==> src/rtl/mem_arb_pkg.sv <==
// Shared definitions for the unified-memory arbiter slice.
//   arb_state_t : arbiter FSM states (IDLE, WRITE, FILL, DONE)
//   TGT_I/TGT_D : fill target select (which cache receives the block)
//   blk_off_w() : word-offset width for a given block size
package mem_arb_pkg;

  typedef enum logic [1:0] {
    IDLE,
    WRITE,
    FILL,
    DONE
  } arb_state_t;

  localparam logic TGT_I = 1'b0;
  localparam logic TGT_D = 1'b1;

  function automatic int unsigned blk_off_w(input int unsigned blk_words);
    return $clog2(blk_words);
  endfunction

endpackage

==> src/rtl/blk_fill_seq.sv <==
// Block fill sequencer: latches the block base, issues BLK_WORDS pipelined
// read addresses back to back, counts returned words and flags the last one.
// Ports:
//   clk, rst_n  clock / async active-low reset
//   start       clear both counters and latch base from miss_addr
//   active      arbiter is in FILL
//   miss_addr   byte address of the granted miss
//   mem_valid   memory read data valid
//   issue       a read address is presented this cycle
//   rd_addr     read byte address (base + 2*iss_cnt)
//   rcv         a word is returned this cycle
//   rcv_word    word index of the returned word
//   last        returned word is the final word of the block
module blk_fill_seq
  import mem_arb_pkg::*;
#(
  parameter  int unsigned ADDR_W    = 16,
  parameter  int unsigned BLK_WORDS = 8,
  localparam int unsigned BLK_OFF_W = blk_off_w(BLK_WORDS)
) (
  input  logic                 clk,
  input  logic                 rst_n,
  input  logic                 start,
  input  logic                 active,
  input  logic [ADDR_W-1:0]    miss_addr,
  input  logic                 mem_valid,
  output logic                 issue,
  output logic [ADDR_W-1:0]    rd_addr,
  output logic                 rcv,
  output logic [BLK_OFF_W-1:0] rcv_word,
  output logic                 last
);

  localparam int unsigned       CNT_W    = BLK_OFF_W + 1;
  localparam logic [CNT_W-1:0]  CNT_FULL = CNT_W'(BLK_WORDS);
  localparam logic [CNT_W-1:0]  CNT_LAST = CNT_W'(BLK_WORDS - 1);
  // Byte-offset bits inside a block (word offset plus the byte-in-word bit).
  localparam logic [ADDR_W-1:0] OFF_MASK = ADDR_W'((1 << CNT_W) - 1);

  logic [CNT_W-1:0]  iss_cnt;
  logic [CNT_W-1:0]  rcv_cnt;
  logic [ADDR_W-1:0] base;

  always_ff @(posedge clk or negedge rst_n) begin
    if (!rst_n) begin
      base    <= '0;
      iss_cnt <= '0;
      rcv_cnt <= '0;
    end else if (start) begin
      base    <= miss_addr & ~OFF_MASK;
      iss_cnt <= '0;
      rcv_cnt <= '0;
    end else if (active) begin
      if (issue) iss_cnt <= iss_cnt + CNT_W'(1);
      if (rcv)   rcv_cnt <= rcv_cnt + CNT_W'(1);
    end
  end

  assign issue    = active && (iss_cnt < CNT_FULL);
  assign rcv      = active && mem_valid;
  assign rcv_word = rcv_cnt[BLK_OFF_W-1:0];
  assign last     = rcv && (rcv_cnt == CNT_LAST);
  // Base has the in-block bits cleared, so the add never carries out of the block.
  assign rd_addr  = base + {{(ADDR_W-CNT_W-1){1'b0}}, iss_cnt, 1'b0};

endmodule

==> src/rtl/mem_arbiter_ctrl.sv <==
// Arbiter for one single-ported unified memory shared by I-cache fills,
// D-cache fills and D-side write-through stores. Stores win; misses are
// fixed D>I, or round-robin when MEM_ARB_RR_EN is defined.
// Ports:
//   clk, rst_n                    clock / async active-low reset
//   i_miss_req, i_miss_addr       I-cache miss (held until i_fill_done)
//   d_miss_req, d_miss_addr       D-cache miss (held until d_fill_done)
//   d_wr_req, d_wr_addr, d_wr_data store request (held until d_wr_ack)
//   mem_en, mem_wr, mem_addr, mem_wdata  memory command
//   mem_rdata, mem_valid          memory read return
//   fill_data, fill_word          returned word and its index in the block
//   i_fill_we, d_fill_we          cache array write enables
//   i_fill_done, d_fill_done      last-word pulses
//   d_wr_ack                      store issued pulse
//   busy                          arbiter not idle
// Build option: MEM_ARB_RR_EN enables round-robin between I and D misses.
module mem_arbiter_ctrl
  import mem_arb_pkg::*;
#(
  parameter  int unsigned ADDR_W    = 16,
  parameter  int unsigned DATA_W    = 16,
  parameter  int unsigned BLK_WORDS = 8,
  parameter  int unsigned MEM_LAT   = 4,
  localparam int unsigned BLK_OFF_W = blk_off_w(BLK_WORDS)
) (
  input  logic                 clk,
  input  logic                 rst_n,
  input  logic                 i_miss_req,
  input  logic [ADDR_W-1:0]    i_miss_addr,
  input  logic                 d_miss_req,
  input  logic [ADDR_W-1:0]    d_miss_addr,
  input  logic                 d_wr_req,
  input  logic [ADDR_W-1:0]    d_wr_addr,
  input  logic [DATA_W-1:0]    d_wr_data,
  output logic                 mem_en,
  output logic                 mem_wr,
  output logic [ADDR_W-1:0]    mem_addr,
  output logic [DATA_W-1:0]    mem_wdata,
  input  logic [DATA_W-1:0]    mem_rdata,
  input  logic                 mem_valid,
  output logic [DATA_W-1:0]    fill_data,
  output logic [BLK_OFF_W-1:0] fill_word,
  output logic                 i_fill_we,
  output logic                 d_fill_we,
  output logic                 i_fill_done,
  output logic                 d_fill_done,
  output logic                 d_wr_ack,
  output logic                 busy
);

  // The arbiter only reacts to mem_valid, so any latency >= 1 works unchanged.
  if (MEM_LAT < 1) begin : g_bad_lat
    $error("mem_arbiter_ctrl: MEM_LAT must be >= 1");
  end

  arb_state_t state, state_nx;
  logic       tgt, tgt_nx;
  logic       start;
  logic [ADDR_W-1:0] sel_addr;

  logic                 issue, rcv, last;
  logic [ADDR_W-1:0]    rd_addr;
  logic [BLK_OFF_W-1:0] rcv_word;

`ifdef MEM_ARB_RR_EN
  logic rr_ptr;

  always_ff @(posedge clk or negedge rst_n) begin
    if (!rst_n)                    rr_ptr <= TGT_D;
    else if (state == FILL && last) rr_ptr <= ~tgt;
  end
`endif

  always_ff @(posedge clk or negedge rst_n) begin
    if (!rst_n) begin
      state <= IDLE;
      tgt   <= TGT_I;
    end else begin
      state <= state_nx;
      tgt   <= tgt_nx;
    end
  end

  always_comb begin
    state_nx = state;
    tgt_nx   = tgt;
    start    = 1'b0;
    sel_addr = d_miss_addr;
    unique case (state)
      IDLE: begin
        if (d_wr_req) begin
          state_nx = WRITE;
        end else if (d_miss_req || i_miss_req) begin
          state_nx = FILL;
          start    = 1'b1;
`ifdef MEM_ARB_RR_EN
          if (d_miss_req && i_miss_req) tgt_nx = rr_ptr;
          else                          tgt_nx = d_miss_req ? TGT_D : TGT_I;
`else
          tgt_nx = d_miss_req ? TGT_D : TGT_I;
`endif
          sel_addr = (tgt_nx == TGT_D) ? d_miss_addr : i_miss_addr;
        end
      end
      WRITE:   state_nx = DONE;
      FILL:    if (last) state_nx = DONE;
      DONE:    state_nx = IDLE;
      default: state_nx = IDLE;
    endcase
  end

  always_comb begin
    mem_en      = 1'b0;
    mem_wr      = 1'b0;
    mem_addr    = '0;
    mem_wdata   = '0;
    fill_data   = '0;
    fill_word   = '0;
    i_fill_we   = 1'b0;
    d_fill_we   = 1'b0;
    i_fill_done = 1'b0;
    d_fill_done = 1'b0;
    d_wr_ack    = 1'b0;
    unique case (state)
      WRITE: begin
        mem_en    = 1'b1;
        mem_wr    = 1'b1;
        mem_addr  = d_wr_addr;
        mem_wdata = d_wr_data;
        d_wr_ack  = 1'b1;
      end
      FILL: begin
        if (issue) begin
          mem_en   = 1'b1;
          mem_addr = rd_addr;
        end
        if (rcv) begin
          fill_data   = mem_rdata;
          fill_word   = rcv_word;
          i_fill_we   = (tgt == TGT_I);
          d_fill_we   = (tgt == TGT_D);
          i_fill_done = last && (tgt == TGT_I);
          d_fill_done = last && (tgt == TGT_D);
        end
      end
      default: ;
    endcase
  end

  assign busy = (state != IDLE);

  blk_fill_seq #(
    .ADDR_W   (ADDR_W),
    .BLK_WORDS(BLK_WORDS)
  ) u_seq (
    .clk      (clk),
    .rst_n    (rst_n),
    .start    (start),
    .active   (state == FILL),
    .miss_addr(sel_addr),
    .mem_valid(mem_valid),
    .issue    (issue),
    .rd_addr  (rd_addr),
    .rcv      (rcv),
    .rcv_word (rcv_word),
    .last     (last)
  );

endmodule

==> config.mk <==
export PLATFORM = ihp-sg13g2
export DESIGN_NAME = mem_arbiter_ctrl
export DESIGN_NICKNAME = d
export VERILOG_FILES = /design/src/rtl/mem_arb_pkg.sv /design/src/rtl/blk_fill_seq.sv /design/src/rtl/mem_arbiter_ctrl.sv
export SDC_FILE = /design/constraint.sdc
export NUM_CORES = 1
export LEC_CHECK = 0
export BUFFER_PORTS_ARGS = -buffer_cell sg13g2_buf_2
export CAP_MARGIN = 20
export CORE_MARGIN = 24
export CORE_UTILIZATION = 25
export DETAILED_ROUTE_END_ITERATION = 6
export GPL_TIMING_DRIVEN = 0
export PLACE_DENSITY = 0.53
export SETUP_SLACK_MARGIN = 0.3
export SLEW_MARGIN = 20
export SYNTH_ARGS = -nofsm -noshare
export SYNTH_HDL_FRONTEND = slang
export SYNTH_HIERARCHICAL = 1
export SYNTH_SLANG_ARGS = --single-unit
==> constraint.sdc <==
create_clock -name clk -period 3.45 [get_ports clk]
set_clock_uncertainty 0.15 [all_clocks]
set_input_delay 0.345 -clock clk [delete_from_list [all_inputs] [get_ports clk]]
set_output_delay 0.345 -clock clk [all_outputs]
set_load 0.03 [all_outputs]
### Yosys cells after proc, flatten, opt, wreduce, memory -nomap -nowiden

Index checks and enable logic that the tools add are counted.

| storage, ports and cells | value |
|---|---|
| register bits | 23 |
| logic and storage cells | 68 |
| output and inout port bits | 59 |
| input bits | 86 |

| cells by class | value |
|---|---|
| mux-type cells | 36 |
| reductions and logical operators | 15 |
| equality and inequality tests | 6 |
| add/sub/neg operators | 3 |
| bitwise operators | 2 |
| magnitude comparators | 1 |

Operator list:

| cell | count |
|---|---|
| $mux 16 | 8 |
| $pmux 16 s2 | 1 |
| $mux 4 | 6 |
| $add 16x5->16 | 1 |
| $mux 1 | 14 |
| $add 4x1->4 const B | 2 |
| $pmux 2 s4 | 1 |
| $reduce_bool 2->1 | 4 |
| $mux 2 | 3 |
| $mux 3 | 2 |
| $reduce_and 2->1 | 3 |
| $logic_and 1x1->1 | 5 |
| $eq 2x2->1 const B | 2 |
| $eq 4x3->1 const B | 1 |
| $lt 4x4->1 const B | 1 |
| $ne 3x3->1 const B | 1 |
| $reduce_and 3->1 | 1 |
| $eq 2x1->1 const B | 1 |
| $logic_not 2->1 | 1 |
| $ne 2x2->1 const B | 1 |
| $not 1->1 | 2 |
| $pmux 1 s2 | 1 |
| $logic_or 1x1->1 | 1 |

### Longest topological paths before layout

Gate-level depths: netlist of run 1.

| depth | value |
|---|---|
| word-level depth | 6 |
| gate-level depth with buffers | 7 |
| mapped depth without buffers | 6 |

### Cells and area by module

Netlist of run 1, hierarchy kept.

By module, submodules not included:

| module | cells each | instances | area each (um2) | seq. area each (um2) |
|---|---|---|---|---|
| blk_fill_seq | 101 | 1 | 1865.2 | 979.8 |
| mem_arbiter_ctrl | 135 | 1 | 1427.9 | 147.0 |

### Worst setup path before layout of run 1

OpenSTA, ideal clock, no wires.

| timing | value |
|---|---|
| path kind | register to output |
| start | register state[1] |
| end | output mem_addr[10] |
| data arrival time | 1177 ps |
| required time | 2955 ps |
| stages on the path, launching flop included | 7 |
| slack | 1778 ps |
| buffers on the path | 1 |
| cells stage by stage | dfrbpq_1 -> nor2b_1 -> nand2b_1 -> inv_1 -> nand2_2 -> buf_4 -> o21ai_1 |

| between the ends | value |
|---|---|
| longest elaborated chain between the ends | 4 |
| elaborated cells between the ends (all ways) | 5 |
| those cells by class | eq/ne: 2; mux: 2; reduce/logical: 1 |

Ends and longest elaborated chain:

| item | RTL line | text |
|---|---|---|
| from (decl) | mem_arbiter_ctrl.sv:56 | `arb_state_t state, state_nx;` |
| from (signal assigned) | mem_arbiter_ctrl.sv:79 | `state <= state_nx;` |
| $eq 2x2->1 | mem_arbiter_ctrl.sv:159 | `.active (state == FILL),` |
| $logic_and 1x1->1 | blk_fill_seq.sv:59 | `assign issue = active && (iss_cnt < CNT_FULL);` |
| net issue | mem_arbiter_ctrl.sv:61 | `logic issue, rcv, last;` |
| $mux 16 | mem_arbiter_ctrl.sv:133 | `if (issue) begin` |
| $pmux 16 s2 | mem_arbiter_ctrl.sv:124 | `unique case (state)` |
| to (decl) | mem_arbiter_ctrl.sv:37 | `output logic [ADDR_W-1:0] mem_addr,` |

The timed path passes the listed nets, and every way through them passes these cells.

### Worst setup path after layout of run 1

| timing | value |
|---|---|
| start | register state[1] |
| end | output mem_addr[9] |

Same word-level chain as after synthesis.

==> results of run 1 <==
power by group:
| group | switching, mW | internal, mW | total, mW |
|---|---|---|---|
| Combinational | 0.444 | 0.331 | 0.775 |
| Clock | 0.0544 | 0.0542 | 0.109 |
| Sequential | 0.0836 | 0.539 | 0.622 |
| Total | 0.582 | 0.924 | 1.51 |
per-layer routing:
layer   vias up  wire length, µm
Metal2      821             5370
Metal4        0               25
Metal5        -                0
Metal1     1069                -
Metal3       11             4480
metrics by stage:
stage	instances	worst slack, ns
floorplan	232	1.78
global placement	368	1.57
detailed placement	382	1.48
CTS	388	1.26
global route	388	1.07
finish	388	1.30
area by class of cell:
type	instances	share of cell area
Inverter	25	0.0294
Buffer	19	0.0372
Clock inverter	1	0.00117
Tie cell	1	0.00157
Timing Repair Buffer	150	0.288
Multi-Input combinational cell	164	0.384
Clock buffer	5	0.0157
Sequential cell	23	0.243
worst max-delay path by stage:
stage,startpoint,end,slack (ns),cells past startpoint
6_report,state[1]$_DFFE_PN0P_,mem_addr[9],1.30,9
5_1_grt,state[1]$_DFFE_PN0P_,mem_addr[9],1.07,9
3_5_place_dp,state[1]$_DFFE_PN0P_,mem_addr[14],1.48,9
3_3_place_gp,state[1]$_DFFE_PN0P_,d_fill_done,1.57,6
4_1_cts,state[1]$_DFFE_PN0P_,mem_addr[14],1.26,9
2_1_floorplan,state[1]$_DFFE_PN0P_,mem_addr[10],1.78,6
worst max-delay path: stages (launching register included):
cell and delay, ns:
dfrbpq_1 0.24, nor2b_1 0.17, buf_1 0.19, nand2b_1 0.13, inv_1 0.08, nand2_2 0.13, buf_4 0.12, buf_1 0.13
o21ai_1 0.13, buf_2 0.15
flip-flops by register name, indices dropped and copies added, names as in the netlist:
| signal | cells |
|---|---|
| u_seq/base | 12 |
| u_seq/iss_cnt | 4 |
| state | 2 |
| tgt | 1 |
| u_seq/rcv_cnt | 4 |
cell usage in the layout, fill, tap and decap left out, drive strengths merged, types with 3 or more instances in the layout:
master	n
a21oi	6
and2	40
buf	174
dfrbpq	23
inv	26
mux2	22
nand2	24
nand2b	3
nand3	3
nand4	5
nor2	8
nor3	3
o21ai	21
xnor2	11
xor2	6
==> key figures, run 1 <==
Setup path
  – Crit-path max FO: 8
  – Reg2Reg Depth: 7
  – Crit path capture type: output port
  – Critical R2R Launch: state[1]$_DFFE_PN0P_
  – Worst Setup Start Kind: flip-flop
  – R2R Path End: state[0]$_DFFE_PN0P_
  – Worst EP arrival: 1.65 ns
  – Critical Path RT: 2.95 ns
  – WS Path Type: flip-flop to output port
  – Flop2flop setup slack: 1.93 ns

Placement
  – IO Port Bufs: 136
  – Placed cell area: 4560 µm²
  – Detailed Place HPWL: 8850 µm
  – Routability cong.: 0.632

Power
  – Total power: 1.51 mW
  – Worst vdd ir: 4.46 mV
  – Pwr/cell area: 325 nW/µm²
  – P_leak: 506 nW

GRT
  – GR peak layer: Metal2
  – Grt Metal4 use: 0
  – Total Routing Usage GR: 0.0494
  – Vias in the first global route: 2047
  – Largest net degree at the start of global routing: 9
  – GRT overflow: 0
  – First-pass GRT wire length: 14200 µm
  – Antenna violations before repair: 0
  – Metal2 usage: 0.121
  – Metal3 Use GR: 0.0805

Clock network
  – Postcts setup bufs: 0
  – # hold bufs at CTS: 0
  – Num CTS Buffers: 5
  – Root buf cell: buf_4
  – PostCTS Resize Cnt: 0
  – Max clock buf depth: 2
  – Clock slew at reported path FFs: 0.04 ns
  – Clk Latency, worst-skew pair: 0.19 ns
  – Clock Sinks: 23
  – CTS tree: built
  – H-tree levels: 2

Timing
  – Hold Fails Final Rpt: 0
  – Tcrit/Tclk final: 0.623
  – Max-fanout violation count: 0
  – Fin crit period: 2.15 ns
  – F_max: 465 MHz
  – Slew Viols, Final: 0
  – Endpoints failing setup: 0
  – Worst slew pin tran: 0.301 ns
  – RSZ-0062 raised after global routing: no
  – Setup_tns: 0 ns
  – WHS: 0.167 ns
  – Relative slew slack: 0.880

Cells and area
  – Syn-to-layout area delta: 43.9%
  – Final Core Density: 0.373
  – Post-route cell area: 4630 µm²
  – Area occupied by multi-input gates: 1780 µm²
  – Nets: 475
  – Register area: 1130 µm²
  – Antenna cells: 0
  – Fillers: 847
  – Layout cell share with drive strength beyond 1: 0.384

Floorplan
  – Num ports: 145
  – Well Taps: 0
  – Total die area: 26100 µm²
  – Die width: 162 µm
  – Core Region: 12400 µm²
  – Chip height: 162 µm
  – Initial Util: 0.259
  – Standard-cell rows: 29

Yosys
  – Synthesized area: 3220 µm²
  – Syn nets: 318
  – Avg Cell Area, Syn: 13.9 µm²
  – Syn Inst Count: 232
  – Ys Warns: 4

Routing
  – Via count: 1901
  – Vias per Instance: 4.90
  – Final antenna-violating net count: 0
  – Per-cell routed wire length: 25.5 µm
  – Drt first-iter violations: 97
  – Routed wire length: 9880 µm
  – DRC Markers: 0
  – DRT Pass-1 Iters: 4

Hold path
  – Hold Crit Start: u_seq/rcv_cnt[3]$_DFFE_PN0P_
  – Hold EP: u_seq/rcv_cnt[3]$_DFFE_PN0P_
  – Hold path depth: 2
  – Worst min-delay path category: flip-flop to flip-flop

Job
  – Max_cap viols: 0

Outcome
  – Status: complete, no violations
Note: power is estimated with default switching activity, not from simulation.
==> run 2: changes to the inputs <==
- clock period: 3.45 -> 2.1 ns (I/O delays scaled with it)
==> run 2 against run 1 <==
  * Via count grew 2.4%
  * Flip-flop and latch count unchanged
  * Global-route usage barely moved
  * Wire length up 1.5%
  * Power increased by 68%
  * Clock power grew 64%
  * Non-clock buffer count grew 6
  * Die area did not move
  * Core utilization increased by 0.67 points
  * Final cell count up 1.5%
==> key figures, run 2 (synthesis gave the netlist of run 1 again) <==
Cells and area
  – Commonest non-fill, non-tap cells in the layout: buf_2 (144), and2_1 (40), buf_1 (27)
  – Antenna cells: 0 (unchanged)
  – Post-route cell area: 4720 µm² (+1.8%)
  – Syn-to-layout area delta: 46.5%
  – Commonest non-fill, non-tap cell in the layout: buf_2
  – Nets: 481 (+1.3%)
  – Number of flip-flops in the largest register: 12 (unchanged)
  – Layout cell share with drive strength beyond 1: 0.406 (+0.0221)
  – Top reg by flops: u_seq/base
  – Regs by FF count: u_seq/base (12), u_seq/iss_cnt (4), u_seq/rcv_cnt (4)

Timing
  – Hold Fails Final Rpt: 0 (unchanged)
  – RSZ-0062 raised after global routing: yes
  – Tcrit/Tclk final: 0.807
  – Worst slew pin tran: 0.240 ns (-0.0612 ns)
  – Fin crit period: 1.69 ns
  – Max-fanout violation count: 0 (unchanged)
  – Slew Viols, Final: 0 (unchanged)
  – Endpoints failing setup: 0 (unchanged)
  – Setup_tns: 0 ns (unchanged)
  – Relative slew slack: 0.904 (+0.0244)
  – F_max: 590 MHz

Setup path
  – Crit-path max FO: 8 (unchanged)
  – Crit path capture type: output port
  – WS Path Type: flip-flop to output port
  – Reg2Reg Depth: 8 (+1)
  – Worst EP arrival: 1.33 ns (-0.32 ns)
  – Flop2flop setup slack: 0.66 ns (-1.27 ns)
  – Critical Path RT: 1.74 ns (-1.21 ns)
  – Worst Setup Start Kind: flip-flop

GRT
  – First-pass GRT wire length: 14300 µm (+0.81%)
  – GRT overflow: 0 (unchanged)
  – Largest net degree at the start of global routing: 9 (unchanged)
  – Vias in the first global route: 2055 (+0.39%)
  – Antenna violations before repair: 0 (unchanged)
  – Total Routing Usage GR: 0.0497 (+0.000341)

Floorplan
  – Well Taps: 0 (unchanged)
  – Total die area: 26100 µm² (unchanged)
  – Standard-cell rows: 29 (unchanged)
  – Num ports: 145 (unchanged)
  – Core Region: 12400 µm² (unchanged)
  – Die width: 162 µm (unchanged)
  – Initial Util: 0.259 (unchanged)
  – Chip height: 162 µm (unchanged)

Clock network
  – Clock Sinks: 23 (unchanged)
  – Clk Latency, worst-skew pair: 0.18 ns (about the same)
  – Num CTS Buffers: 5 (unchanged)
  – H-tree levels: 2 (unchanged)
  – Max clock buf depth: 2 (unchanged)
  – Clock slew at reported path FFs: 0.04 ns (about the same)
  – Root buf cell: buf_4
  – CTS tree: built

Routing
  – Max layer used: Metal4
  – Per-cell routed wire length: 25.4 µm (about the same)
  – WL Metal3: 4490 µm (+0.22%)
  – Metal4 WL: 85 µm (+240%)
  – DRT Pass-1 Iters: 4 (unchanged)
  – Final antenna-violating net count: 0 (unchanged)
  – DRC Markers: 0 (unchanged)
  – Vias per Instance: 4.94 (+0.81%)
  – Drt first-iter violations: 88 (-9.3%)
  – Via count: 1946 (+2.4%)
  – Wire length on Metal2: 5440 µm (+1.4%)
  – Routed wire length: 10000 µm (+1.5%)

Placement
  – Routability cong.: 0.632 (unchanged)
  – Detailed Place HPWL: 8850 µm (unchanged)
  – Placed cell area: 4560 µm² (unchanged)
  – IO Port Bufs: 136 (unchanged)

Hold path
  – Hold path depth: 2 (unchanged)
  – Worst min-delay path category: input port to flip-flop

Job
  – Max_cap viols: 0 (unchanged)

Power
  – Worst vdd ir: 7.42 mV (+66%)
  – Pwr/cell area: 538 nW/µm² (+65%)
  – P_leak: 503 nW (-0.54%)

Outcome
  – Status: complete, no violations
-- run 2: worst paths after layout --
kind / from / end
setup / recovery: state[1]$_DFFE_PN0P_ / d_fill_done
hold / removal: d_miss_req / tgt$_DFFE_PN0P_
setup reg to reg: state[0]$_DFFE_PN0P_ / u_seq/base[13]$_DFFE_PN0P_
hold reg to reg: state[1]$_DFFE_PN0P_ / state[0]$_DFFE_PN0P_
max in group asynchronous: rst_n / u_seq/base[15]$_DFFE_PN0P_
min in group asynchronous: rst_n / u_seq/base[9]$_DFFE_PN0P_
-- run 2: worst max-delay path: stages (launching register included) --
cell and delay (ns):
dfrbpq_2 0.22, nor2b_2 0.14, buf_8 0.10, nand4_1 0.18, or3_1 0.19, inv_1 0.07, and3_1 0.12, buf_2 0.12
-- run 2: repair_timing --
item | in CTS | in global routing
setup buffers | 3 | 3
resized for setup | 5 | 7
setup endpoints to repair | 28 | 33
hold buffers | 0 | 0
pin swaps | 1 | 4
gates cloned | 0 | 0
-- run 2: metrics by stage --
stage,util,hold WS (ns),setup slack [ns],power (mW),std cells
floorplan,-,0.134,0.563,1.86,232
global placement,0.359,0.151,0.358,2.29,368
detailed placement,0.367,0.155,0.263,2.32,382
CTS,0.376,0.0656,0.331,2.53,391
global route,0.380,0.0599,0.271,2.71,394
finish,0.380,0.0741,0.406,2.54,394
-- run 2: metal layers --
| layer | vias to the layer above | GRT usage |
|---|---|---|
| Metal2 | 850 | 0.123 |
| Metal4 | 0 | 0 |
| Metal3 | 16 | 0.0805 |
| Metal5 | - | 0 |
| Metal1 | 1080 | - |
-- run 2: where the power goes --
part | total, mW | switching [mW] | internal, mW
logic | 1.33 | 0.742 | 0.587
clock network | 0.179 | 0.0897 | 0.0891
registers | 1.03 | 0.140 | 0.889
total | 2.54 | 0.971 | 1.56
-- run 2: layout make-up --
| type | instances | area, µm² |
|---|---|---|
| fillers | 839 | 7700 |
| multi-input cells | 164 | 1790 |
| repair buffers | 156 | 1400 |
| flip-flops and latches | 23 | 1130 |
| plain buffers | 19 | 174 |
| inverters | 25 | 136 |
| clock buffers | 5 | 72.6 |
| tie cells | 1 | 7.26 |
| clock inverters | 1 | 5.44 |
